### src/rtl/mult_arbiter_if.sv
// Bus between the band-filter controllers, the multiplier arbiter and the shared Mult instance.
// The master modport belongs to the requester/Mult side and the slave modport to the arbiter.
interface mult_arbiter_if #(
  parameter int N_REQ = 4,
  parameter int WIDTH = 16
);
  logic [N_REQ-1:0]       req;
  logic [N_REQ*WIDTH-1:0] a_in;
  logic [N_REQ*WIDTH-1:0] b_in;
  logic [N_REQ-1:0]       gnt;
  logic [WIDTH-1:0]       mult_a;
  logic [WIDTH-1:0]       mult_b;
  logic [WIDTH-1:0]       mult_y;
  logic [WIDTH-1:0]       y_out;
  logic [N_REQ-1:0]       done;
  logic [15:0]            op_count;

  modport slave (
    input  req, a_in, b_in, mult_y,
    output gnt, mult_a, mult_b, y_out, done, op_count
  );

  modport master (
    output req, a_in, b_in, mult_y,
    input  gnt, mult_a, mult_b, y_out, done, op_count
  );
endinterface

### src/rtl/mult_arbiter.sv
// Round-robin arbiter with a two-stage pipeline that time-shares one combinational multiplier.
// Stage 0 picks a requester and registers its operands; stage 1 registers Mult.Y and tags it with the owner.
module mult_arbiter #(
  parameter int N_REQ = 4,
  parameter int WIDTH = 16
) (
  input  logic          clk,
  input  logic          rst,
  mult_arbiter_if.slave bus
);
  localparam int IDX_W = (N_REQ > 1) ? $clog2(N_REQ) : 1;
  localparam logic [IDX_W-1:0] LAST_RST = IDX_W'(N_REQ - 1);

  logic [WIDTH-1:0] a_arr [N_REQ];
  logic [WIDTH-1:0] b_arr [N_REQ];

  genvar gi;
  generate
    for (gi = 0; gi < N_REQ; gi++) begin : g_unpack
      assign a_arr[gi] = bus.a_in[gi*WIDTH +: WIDTH];
      assign b_arr[gi] = bus.b_in[gi*WIDTH +: WIDTH];
    end
  endgenerate

  logic [IDX_W-1:0] last_q, last_d;
  logic [IDX_W-1:0] win_idx;
  logic             win_found;
  logic             s1_valid_q, s1_valid_d;
  logic [IDX_W-1:0] s1_owner_q, s1_owner_d;
  logic [N_REQ-1:0] gnt_q, gnt_d;
  logic [N_REQ-1:0] done_q, done_d;
  logic [WIDTH-1:0] mult_a_q, mult_a_d;
  logic [WIDTH-1:0] mult_b_q, mult_b_d;
  logic [WIDTH-1:0] y_out_q, y_out_d;
  logic [15:0]      op_count_q, op_count_d;

  // Search starts one past the last winner and wraps, so the last winner is checked last.
  always_comb begin : arbitrate
    logic [IDX_W-1:0] cand_idx;
    win_found = 1'b0;
    win_idx   = last_q;
    cand_idx  = '0;
    for (int k = 1; k <= N_REQ; k++) begin
      cand_idx = IDX_W'((int'(last_q) + k) % N_REQ);
      if (!win_found && bus.req[cand_idx]) begin
        win_found = 1'b1;
        win_idx   = cand_idx;
      end
    end
  end

  always_comb begin : next_state
    last_d     = last_q;
    s1_valid_d = win_found;
    s1_owner_d = s1_owner_q;
    gnt_d      = '0;
    mult_a_d   = mult_a_q;
    mult_b_d   = mult_b_q;
    done_d     = '0;
    y_out_d    = y_out_q;
    op_count_d = op_count_q;

    if (win_found) begin
      last_d           = win_idx;
      s1_owner_d       = win_idx;
      gnt_d[win_idx]   = 1'b1;
      mult_a_d         = a_arr[win_idx];
      mult_b_d         = b_arr[win_idx];
    end

    // Mult.Y is settled from the operands registered on the previous edge.
    if (s1_valid_q) begin
      y_out_d              = bus.mult_y;
      done_d[s1_owner_q]   = 1'b1;
      op_count_d           = op_count_q + 16'd1;
    end
  end

  always_ff @(posedge clk) begin
    if (rst) begin
      last_q     <= LAST_RST;
      s1_valid_q <= 1'b0;
      s1_owner_q <= '0;
      gnt_q      <= '0;
      done_q     <= '0;
      mult_a_q   <= '0;
      mult_b_q   <= '0;
      y_out_q    <= '0;
      op_count_q <= '0;
    end else begin
      last_q     <= last_d;
      s1_valid_q <= s1_valid_d;
      s1_owner_q <= s1_owner_d;
      gnt_q      <= gnt_d;
      done_q     <= done_d;
      mult_a_q   <= mult_a_d;
      mult_b_q   <= mult_b_d;
      y_out_q    <= y_out_d;
      op_count_q <= op_count_d;
    end
  end

  assign bus.gnt      = gnt_q;
  assign bus.done     = done_q;
  assign bus.mult_a   = mult_a_q;
  assign bus.mult_b   = mult_b_q;
  assign bus.y_out    = y_out_q;
  assign bus.op_count = op_count_q;
endmodule

### src/flat_wrapper.sv
// flat-port wrapper written by rule: the top's interface ports become plain ports
module mult_arbiter_flat 
#(
  parameter int N_REQ = 4,
  parameter int WIDTH = 16
)
  (clk, rst, bus_req, bus_a_in, bus_b_in, bus_mult_y, bus_gnt, bus_mult_a, bus_mult_b, bus_y_out, bus_done, bus_op_count);
  mult_arbiter_if #(.N_REQ(N_REQ), .WIDTH(WIDTH)) bus_i ();
  input  logic clk;
  input  logic rst;
  input wire logic [$bits(bus_i.req)-1:0] bus_req;
  input wire logic [$bits(bus_i.a_in)-1:0] bus_a_in;
  input wire logic [$bits(bus_i.b_in)-1:0] bus_b_in;
  input wire logic [$bits(bus_i.mult_y)-1:0] bus_mult_y;
  output wire logic [$bits(bus_i.gnt)-1:0] bus_gnt;
  output wire logic [$bits(bus_i.mult_a)-1:0] bus_mult_a;
  output wire logic [$bits(bus_i.mult_b)-1:0] bus_mult_b;
  output wire logic [$bits(bus_i.y_out)-1:0] bus_y_out;
  output wire logic [$bits(bus_i.done)-1:0] bus_done;
  output wire logic [$bits(bus_i.op_count)-1:0] bus_op_count;
  assign bus_i.req = bus_req;
  assign bus_i.a_in = bus_a_in;
  assign bus_i.b_in = bus_b_in;
  assign bus_i.mult_y = bus_mult_y;
  assign bus_gnt = bus_i.gnt;
  assign bus_mult_a = bus_i.mult_a;
  assign bus_mult_b = bus_i.mult_b;
  assign bus_y_out = bus_i.y_out;
  assign bus_done = bus_i.done;
  assign bus_op_count = bus_i.op_count;
  mult_arbiter #(.N_REQ(N_REQ), .WIDTH(WIDTH)) u_core (.clk(clk), .rst(rst), .bus(bus_i));
endmodule
### config.mk
export PLATFORM = asap7
export DESIGN_NAME = mult_arbiter_flat
export DESIGN_NICKNAME = d
export VERILOG_FILES = /design/src/rtl/mult_arbiter_if.sv /design/src/rtl/mult_arbiter.sv /design/src/flat_wrapper.sv
export SDC_FILE = /design/constraint.sdc
export NUM_CORES = 1
export LEC_CHECK = 0
export ABC_AREA = 1
export BUFFER_PORTS_ARGS = -buffer_cell BUFx2_ASAP7_75t_R
export CORE_UTILIZATION = 55
export CORNER = WC
export CTS_CLUSTER_DIAMETER = 40
export DETAILED_ROUTE_END_ITERATION = 8
export PLACE_DENSITY = 0.95
export SLEW_MARGIN = 20
export SYNTH_ARGS = -nofsm -noshare
export SYNTH_HDL_FRONTEND = slang
export SYNTH_SLANG_ARGS = --single-unit
### constraint.sdc
# times in ps, capacitances in fF
create_clock -name clk -period 1480 [get_ports clk]
set_input_delay 74 -clock clk [delete_from_list [all_inputs] [get_ports clk]]
set_output_delay 74 -clock clk [all_outputs]
set_load 2 [all_outputs]
==> flow_summary.ini, run 1 <==
[outcome]
status = complete, no violations

[clock_network]
cts_resized = 0
hold_buffers = 0
htree_num_levels = 3
clk_pin_slew_worst_paths_ps = 41
cts_root_buf = BUFx4
cts_tree = done
numCtsBuffers = 9
cts_setup_buffers = 0
clock_sinks = 77
clock_latency_ps = 96
cts_buffer_depth = 2

[setup_path]
crit_path_max_incr_delay_ps = 154
crit_slowest_cell = DFFHQNx1
cp_common_cell = NOR2x1
critPathArrivalTime_ps = 968
path_class = reg -> reg
r2r_slack_ps = 604
crit_chain = INVx1, NAND2x1, AOI21x1, NOR2x1, NAND2x2, AOI21x1, BUFx5, NOR2x1, BUFx2, INVx1, NOR2x1, AO21x1
worstPathRequired_ps = 1571
startpoint_type = register
critPathCaptureType = register
crit_fanout = 65

[routing]
drc = 0
num_vias = 6294
routed_via_density = 6.81
wl_per_cell_um = 1.91
drt-initial-drc-count = 114
drtPass1Iterations = 4
wl_mm = 1.77
antenna_left = 0

[global_routing]
grt_max_degree = 70
grt_pass1_vias = 5866
grt_pass1_wl_mm = 2.73
grt_overflow = 0
track_usage = 0.116

[die]
core-area_um2 = 132
ios = 222
dieWidth_um = 13.6
rows = 42
die_h_um = 13.6
die-area_um2 = 186
start_util = 0.566

[sta]
layout_worst_path_cycle_share = 0.592
fmax_mhz = 1140
setup_ws_ps = 604
period_needed_ps = 876
setup_tns_ps = 0
hold_viol_final = 0
slew_headroom = 0.257
slew_violations = 0
holdWs_ps = 29.8
setup_viol = 0
rsz0062_at_grt = no
tightest_slew_ps = 238
fin_worst_skew_ps = 7.09

[yosys]
synth_top_area_share = 0.301
netlist_instances = 640
ys_ff_latch = 77
netlist_top_cells_area = DFFHQNx1, OAI21x1, AOI21x1
syn_nets = 790
avgSynthCellArea_um2 = 0.117
yosys.area.top_type = DFFHQNx1
ys_seq_area_frac = 0.301
synth_cell_types = 23
synth_area_um2 = 74.6
yosys_warnings = 1

[power]
p_leak_nw = 1080
finalPower_mw = 0.355
cellPowerDensity_nw_per_um2 = 3830
vdd_ir_drop_max_v = 0.00147

[place]
place_inst = 906
dp_hpwl_mm = 1.35
postPlaceCellArea_um2 = 90.1
routabilityCongestion = 0.574
numPortBuffers = 221
dp_worst_setup_slack_ps = 628

[final_layout]
finish.net_count = 985
finish.utilization = 0.703
nFillCells = 697
antennaDiodeCount = 0
drive_above_1_share = 0.437
postLayoutCellArea_um2 = 92.5
instances_no_fill = 924
syn_to_final_growth_pct = 24.1

[flow_run]
cap_violations = 0

[min_path]
min_path_type = in -> reg
## registers in the layout, indices dropped and copies added, names as in the netlist
signal and flops:
u_core.bus.y_out 16, u_core.s1_owner_q 2, u_core.bus.gnt 4, u_core.bus.op_count 16, u_core.bus.mult_a 16, u_core.bus.mult_b 16
u_core.s1_valid_q 1, u_core.bus.done 4, u_core.last_q 2
## cell usage after synthesis
| cell | n |
|---|---|
| OA21x2 | 70 |
| BUFx3 | 5 |
| AOI211x1 | 3 |
| BUFx2 | 37 |
| BUFx4f | 3 |
| AOI21x1 | 71 |
| BUFx6f | 4 |
| AND4x1 | 2 |
| INVx2 | 1 |
| AND3x1 | 19 |
| NAND2x2 | 4 |
| NAND2x1 | 49 |
| NOR3x1 | 1 |
| XNOR2x2 | 1 |
| XOR2x1 | 1 |
| OR3x1 | 3 |
| INVx1 | 85 |
| DFFHQNx1 | 77 |
| NOR2x1 | 23 |
| AO21x1 | 38 |
| OAI21x1 | 102 |
| INVx4 | 1 |
| AND2x2 | 40 |
## cell usage in the layout (no fill, tap or decap)
| cell | Yosys | final |
|---|---|---|
| INVx1 | 85 | 84 |
| BUFx4 | 0 | 9 |
| OAI21x1 | 102 | 102 |
| OA21x2 | 70 | 70 |
| AND2x2 | 40 | 40 |
| AO21x1 | 38 | 38 |
| NAND2x1 | 49 | 49 |
| NOR3x1 | 1 | 1 |
| INVx2 | 1 | 2 |
| INVx4 | 1 | 1 |
| AND4x1 | 2 | 2 |
| XOR2x1 | 1 | 1 |
| NAND2x2 | 4 | 4 |
| BUFx6f | 4 | 1 |
| INVx6 | 0 | 4 |
| BUFx10 | 0 | 3 |
| OR3x1 | 3 | 3 |
| INVx3 | 0 | 1 |
| AND3x1 | 19 | 19 |
| XNOR2x2 | 1 | 1 |
| BUFx2 | 37 | 226 |
| AOI211x1 | 3 | 3 |
| NOR2x1 | 23 | 23 |
| AOI21x1 | 71 | 71 |
| INVx5 | 0 | 1 |
| BUFx24 | 0 | 1 |
| DFFHQNx1 | 77 | 77 |
| BUFx5 | 0 | 3 |
## final cells by class
class / count / area, µm² / share of cell area
Clock inverter: 6 / 0.642 / 0.00693
Timing Repair Buffer: 233 / 17.6 / 0.190
Inverter: 87 / 3.88 / 0.0419
Multi-Input combinational cell: 427 / 44.2 / 0.477
Tap cell: 84 / 2.45 / 0.0265
Clock buffer: 10 / 1.36 / 0.0147
Sequential cell: 77 / 22.5 / 0.243
## report_power, final
part	switching (mW)	total [mW]	leakage (nW)	internal, mW
Clock	0.0196	0.0358	36.1	0.0161
Combinational	0.144	0.242	828	0.0968
Sequential	0.00732	0.0775	213	0.0699
Total	0.171	0.355	1080	0.183
## critical path: cells and delay by family (launching register included)
kind	cells	cell delay, ps
buf+inv	4	324
flops	1	154
compound gates	3	85
simple gates	5	276
## routing by layer
metal	routed length, µm	GRT usage	vias to the layer above
M7	0	0	-
M6	0	0	0
M5	126	0.0526	0
M4	276	0.0625	137
M3	755	0.199	504
M2	611	0.258	3164
M1	-	-	2489
## path summary, 6_finish.rpt
kind	from	end	cells after the start
setup reg to reg	u_core.last_q[0]	u_core.s1_owner_q[0]	12
hold reg to reg	u_core.s1_owner_q[1]	u_core.bus.done[1]	1
hold / removal	bus_b_in[31]	u_core.bus.mult_b[15]	5
setup / recovery	u_core.last_q[0]	u_core.s1_owner_q[0]	12
## logic make-up (layout without fill, tap and decap cells)
logic type / count (synthesis) / after routing / synth area share
AO/OA/AOI/OAI: 284 / 284 / 0.418
XOR/XNOR: 2 / 2 / 0.00450
buffers and inverters: 136 / 336 / 0.106
flip-flops: 77 / 77 / 0.301
AND/OR/NAND/NOR: 141 / 141 / 0.170
(Power assumes the default switching activity.)
==> run 2, diff against run 1 <==
ABC_AREA = 0   (was 1)
CORE_UTILIZATION = 50   (was 55)
PLACE_DENSITY = 0.91   (was 0.95)
clock period = 820 ps   (was 1480 ps; I/O delays follow)
==> flow_summary.ini, run 2 <==
[outcome]
status = complete, no violations

[yosys]
synth_commonest_cells = INVx1, DFFHQNx1, BUFx2, OA211x2, NAND2x1
yosys_warnings = 1
netlist_top_cells_area = DFFHQNx1, AO211x2, OA211x2
avgSynthCellArea_um2 = 0.128
synth_cell_types = 29
synth-main-ff-cell = DFFHQNx1
netlist_instances = 518
yosys.area.top_type = DFFHQNx1
synth_area_um2 = 66.4
syn_nets = 668
synthArstFlopShare = 0
ys_ff_latch = 77
ys_seq_area_frac = 0.338
synth_top_area_share = 0.338
yosysMostFrequentCell = INVx1

[place]
dp_worst_setup_slack_ps = 265
place_inst = 771
postPlaceCellArea_um2 = 81.0
dp_hpwl_mm = 1.24
numPortBuffers = 221
routabilityCongestion = 0.569

[power]
p_leak_nw = 979
switching_share = 0.303
finalPower_mw = 0.254
cellPowerDensity_nw_per_um2 = 2990
switchingPower_mw = 0.0772
combPwrFrac = 0.328
p_seq_frac = 0.412
pwr-share-clk = 0.261
cell_internal_pwr_mw = 0.176
vdd_ir_drop_max_v = 0.00127

[sta]
tightest_slew_ps = 236
holdWs_ps = 4.87
setup_viol = 0
layout_worst_path_cycle_share = 0.687
slew_headroom = 0.264
hold_viol_final = 0
setup_tns_ps = 0
fmax_mhz = 1780
setup_ws_ps = 257
fin_worst_skew_ps = 6.16
slew_violations = 0
period_needed_ps = 563
rsz0062_at_grt = no

[setup_path]
startpoint_type = register
critPathCaptureType = register
critPathArrivalTime_ps = 634
worstPathRequired_ps = 890
path_class = reg -> reg
crit_fanout = 34

[clock_network]
cts_tree = done
clock_sinks = 77
htree_num_levels = 3
cts_root_buf = BUFx4
cts_buffer_depth = 2
clock_latency_ps = 93
clk_pin_slew_worst_paths_ps = 38
numCtsBuffers = 9

[final_layout]
instances_no_fill = 811
syn_to_final_growth_pct = 28.4
finish.utilization = 0.656
finish.net_count = 872
antennaDiodeCount = 0
final_cell_mix = BUFx2, INVx1, DFFHQNx1, OA211x2, NAND2x1
nFillCells = 605
layout_commonest_cell = BUFx2
postLayoutCellArea_um2 = 85.2
drive_above_1_share = 0.582

[routing]
routed_via_density = 7.08
drt-initial-drc-count = 153
wl_mm = 1.68
antenna_left = 0
wl_m2_um = 540
drc = 0
dr_wl_m3_um = 772
wl_per_cell_um = 2.08
drtPass1Iterations = 4
dr_wl_m4_um = 266
num_vias = 5740

[global_routing]
grt_pass1_wl_mm = 2.54
grt_overflow = 0
track_usage = 0.108
grt_max_degree = 67
grt_pass1_vias = 5473

[die]
start_util = 0.511
rows = 42
core-area_um2 = 130
ios = 222
dieWidth_um = 13.5
die-area_um2 = 183
die_h_um = 13.5

[flow_run]
cap_violations = 0

[min_path]
min_path_type = in -> reg
run 2: cell count changes after synthesis, moves of 33 or more:
cell / before / now
AOI21x1: 71 / 0
AND4x1: 2 / 36
AO221x1: 0 / 33
OA211x2: 0 / 50
OAI21x1: 102 / 6
OA21x2: 70 / 1
AO21x1: 38 / 3
run 2: cells by family after synthesis:
kind of cell,after synthesis,synth area share
XOR/XNOR,7,0.0171
AO/OA/AOI/OAI,126,0.292
AND/OR/NAND/NOR,163,0.227
buffers and inverters,145,0.125
flip-flops,77,0.338
run 2: per-layer routing:
metal / part of all wire / global-route usage
M7: 0 / 0
M6: 0 / 0
M5: 0.061 / 0.0455
M4: 0.16 / 0.0486
M3: 0.46 / 0.208
M2: 0.32 / 0.229
run 2: timing repair:
action	CTS	global route
resized for setup	0	0
setup buffers	0	0
hold buffers	1	19
hold endpoints to repair	5	19
run 2: worst max-delay path: stages (launching register included):
cell      delay (ps)
DFFHQNx1          95
INVx1             29
OA211x2          119
OAI21x1           44
BUFx2            111
AO221x1           77
AND4x1            47
run 2: path summary, 6_finish.rpt:
check	startpoint	endpoint	slack (ps)	depth (start not counted)
worst max register to register	u_core.last_q[1]	u_core.bus.mult_a[5]	257	6
worst min register to register	u_core.bus.mult_b[6]	u_core.bus.mult_b[6]	98	2
worst min-delay path	bus_b_in[17]	u_core.bus.mult_b[1]	5	3
worst max-delay path	u_core.last_q[1]	u_core.bus.mult_a[5]	257	6
run 2: layout make-up:
| cell class | count | area (µm²) | area share |
|---|---|---|---|
| Tap cell | 84 | 2.45 | 0.0288 |
| Clock buffer | 12 | 1.68 | 0.0197 |
| Clock inverter | 4 | 0.612 | 0.00719 |
| Multi-Input combinational cell | 296 | 35.6 | 0.418 |
| Timing Repair Buffer | 254 | 18.7 | 0.220 |
| Inverter | 84 | 3.69 | 0.0433 |
| Sequential cell | 77 | 22.5 | 0.264 |
run 2: power by group through the flow:
| stage | combinational [mW] | clock, mW | sequential, mW |
|---|---|---|---|
| global route | 0.0867 | 0.0697 | 0.105 |
| finish | 0.0833 | 0.0664 | 0.105 |
| CTS | 0.0811 | 0.0670 | 0.105 |
| global placement | 0.0794 | 0 | 0.108 |
| detailed placement | 0.0808 | 0 | 0.108 |
| floorplan | 0.0610 | 0 | 0.108 |
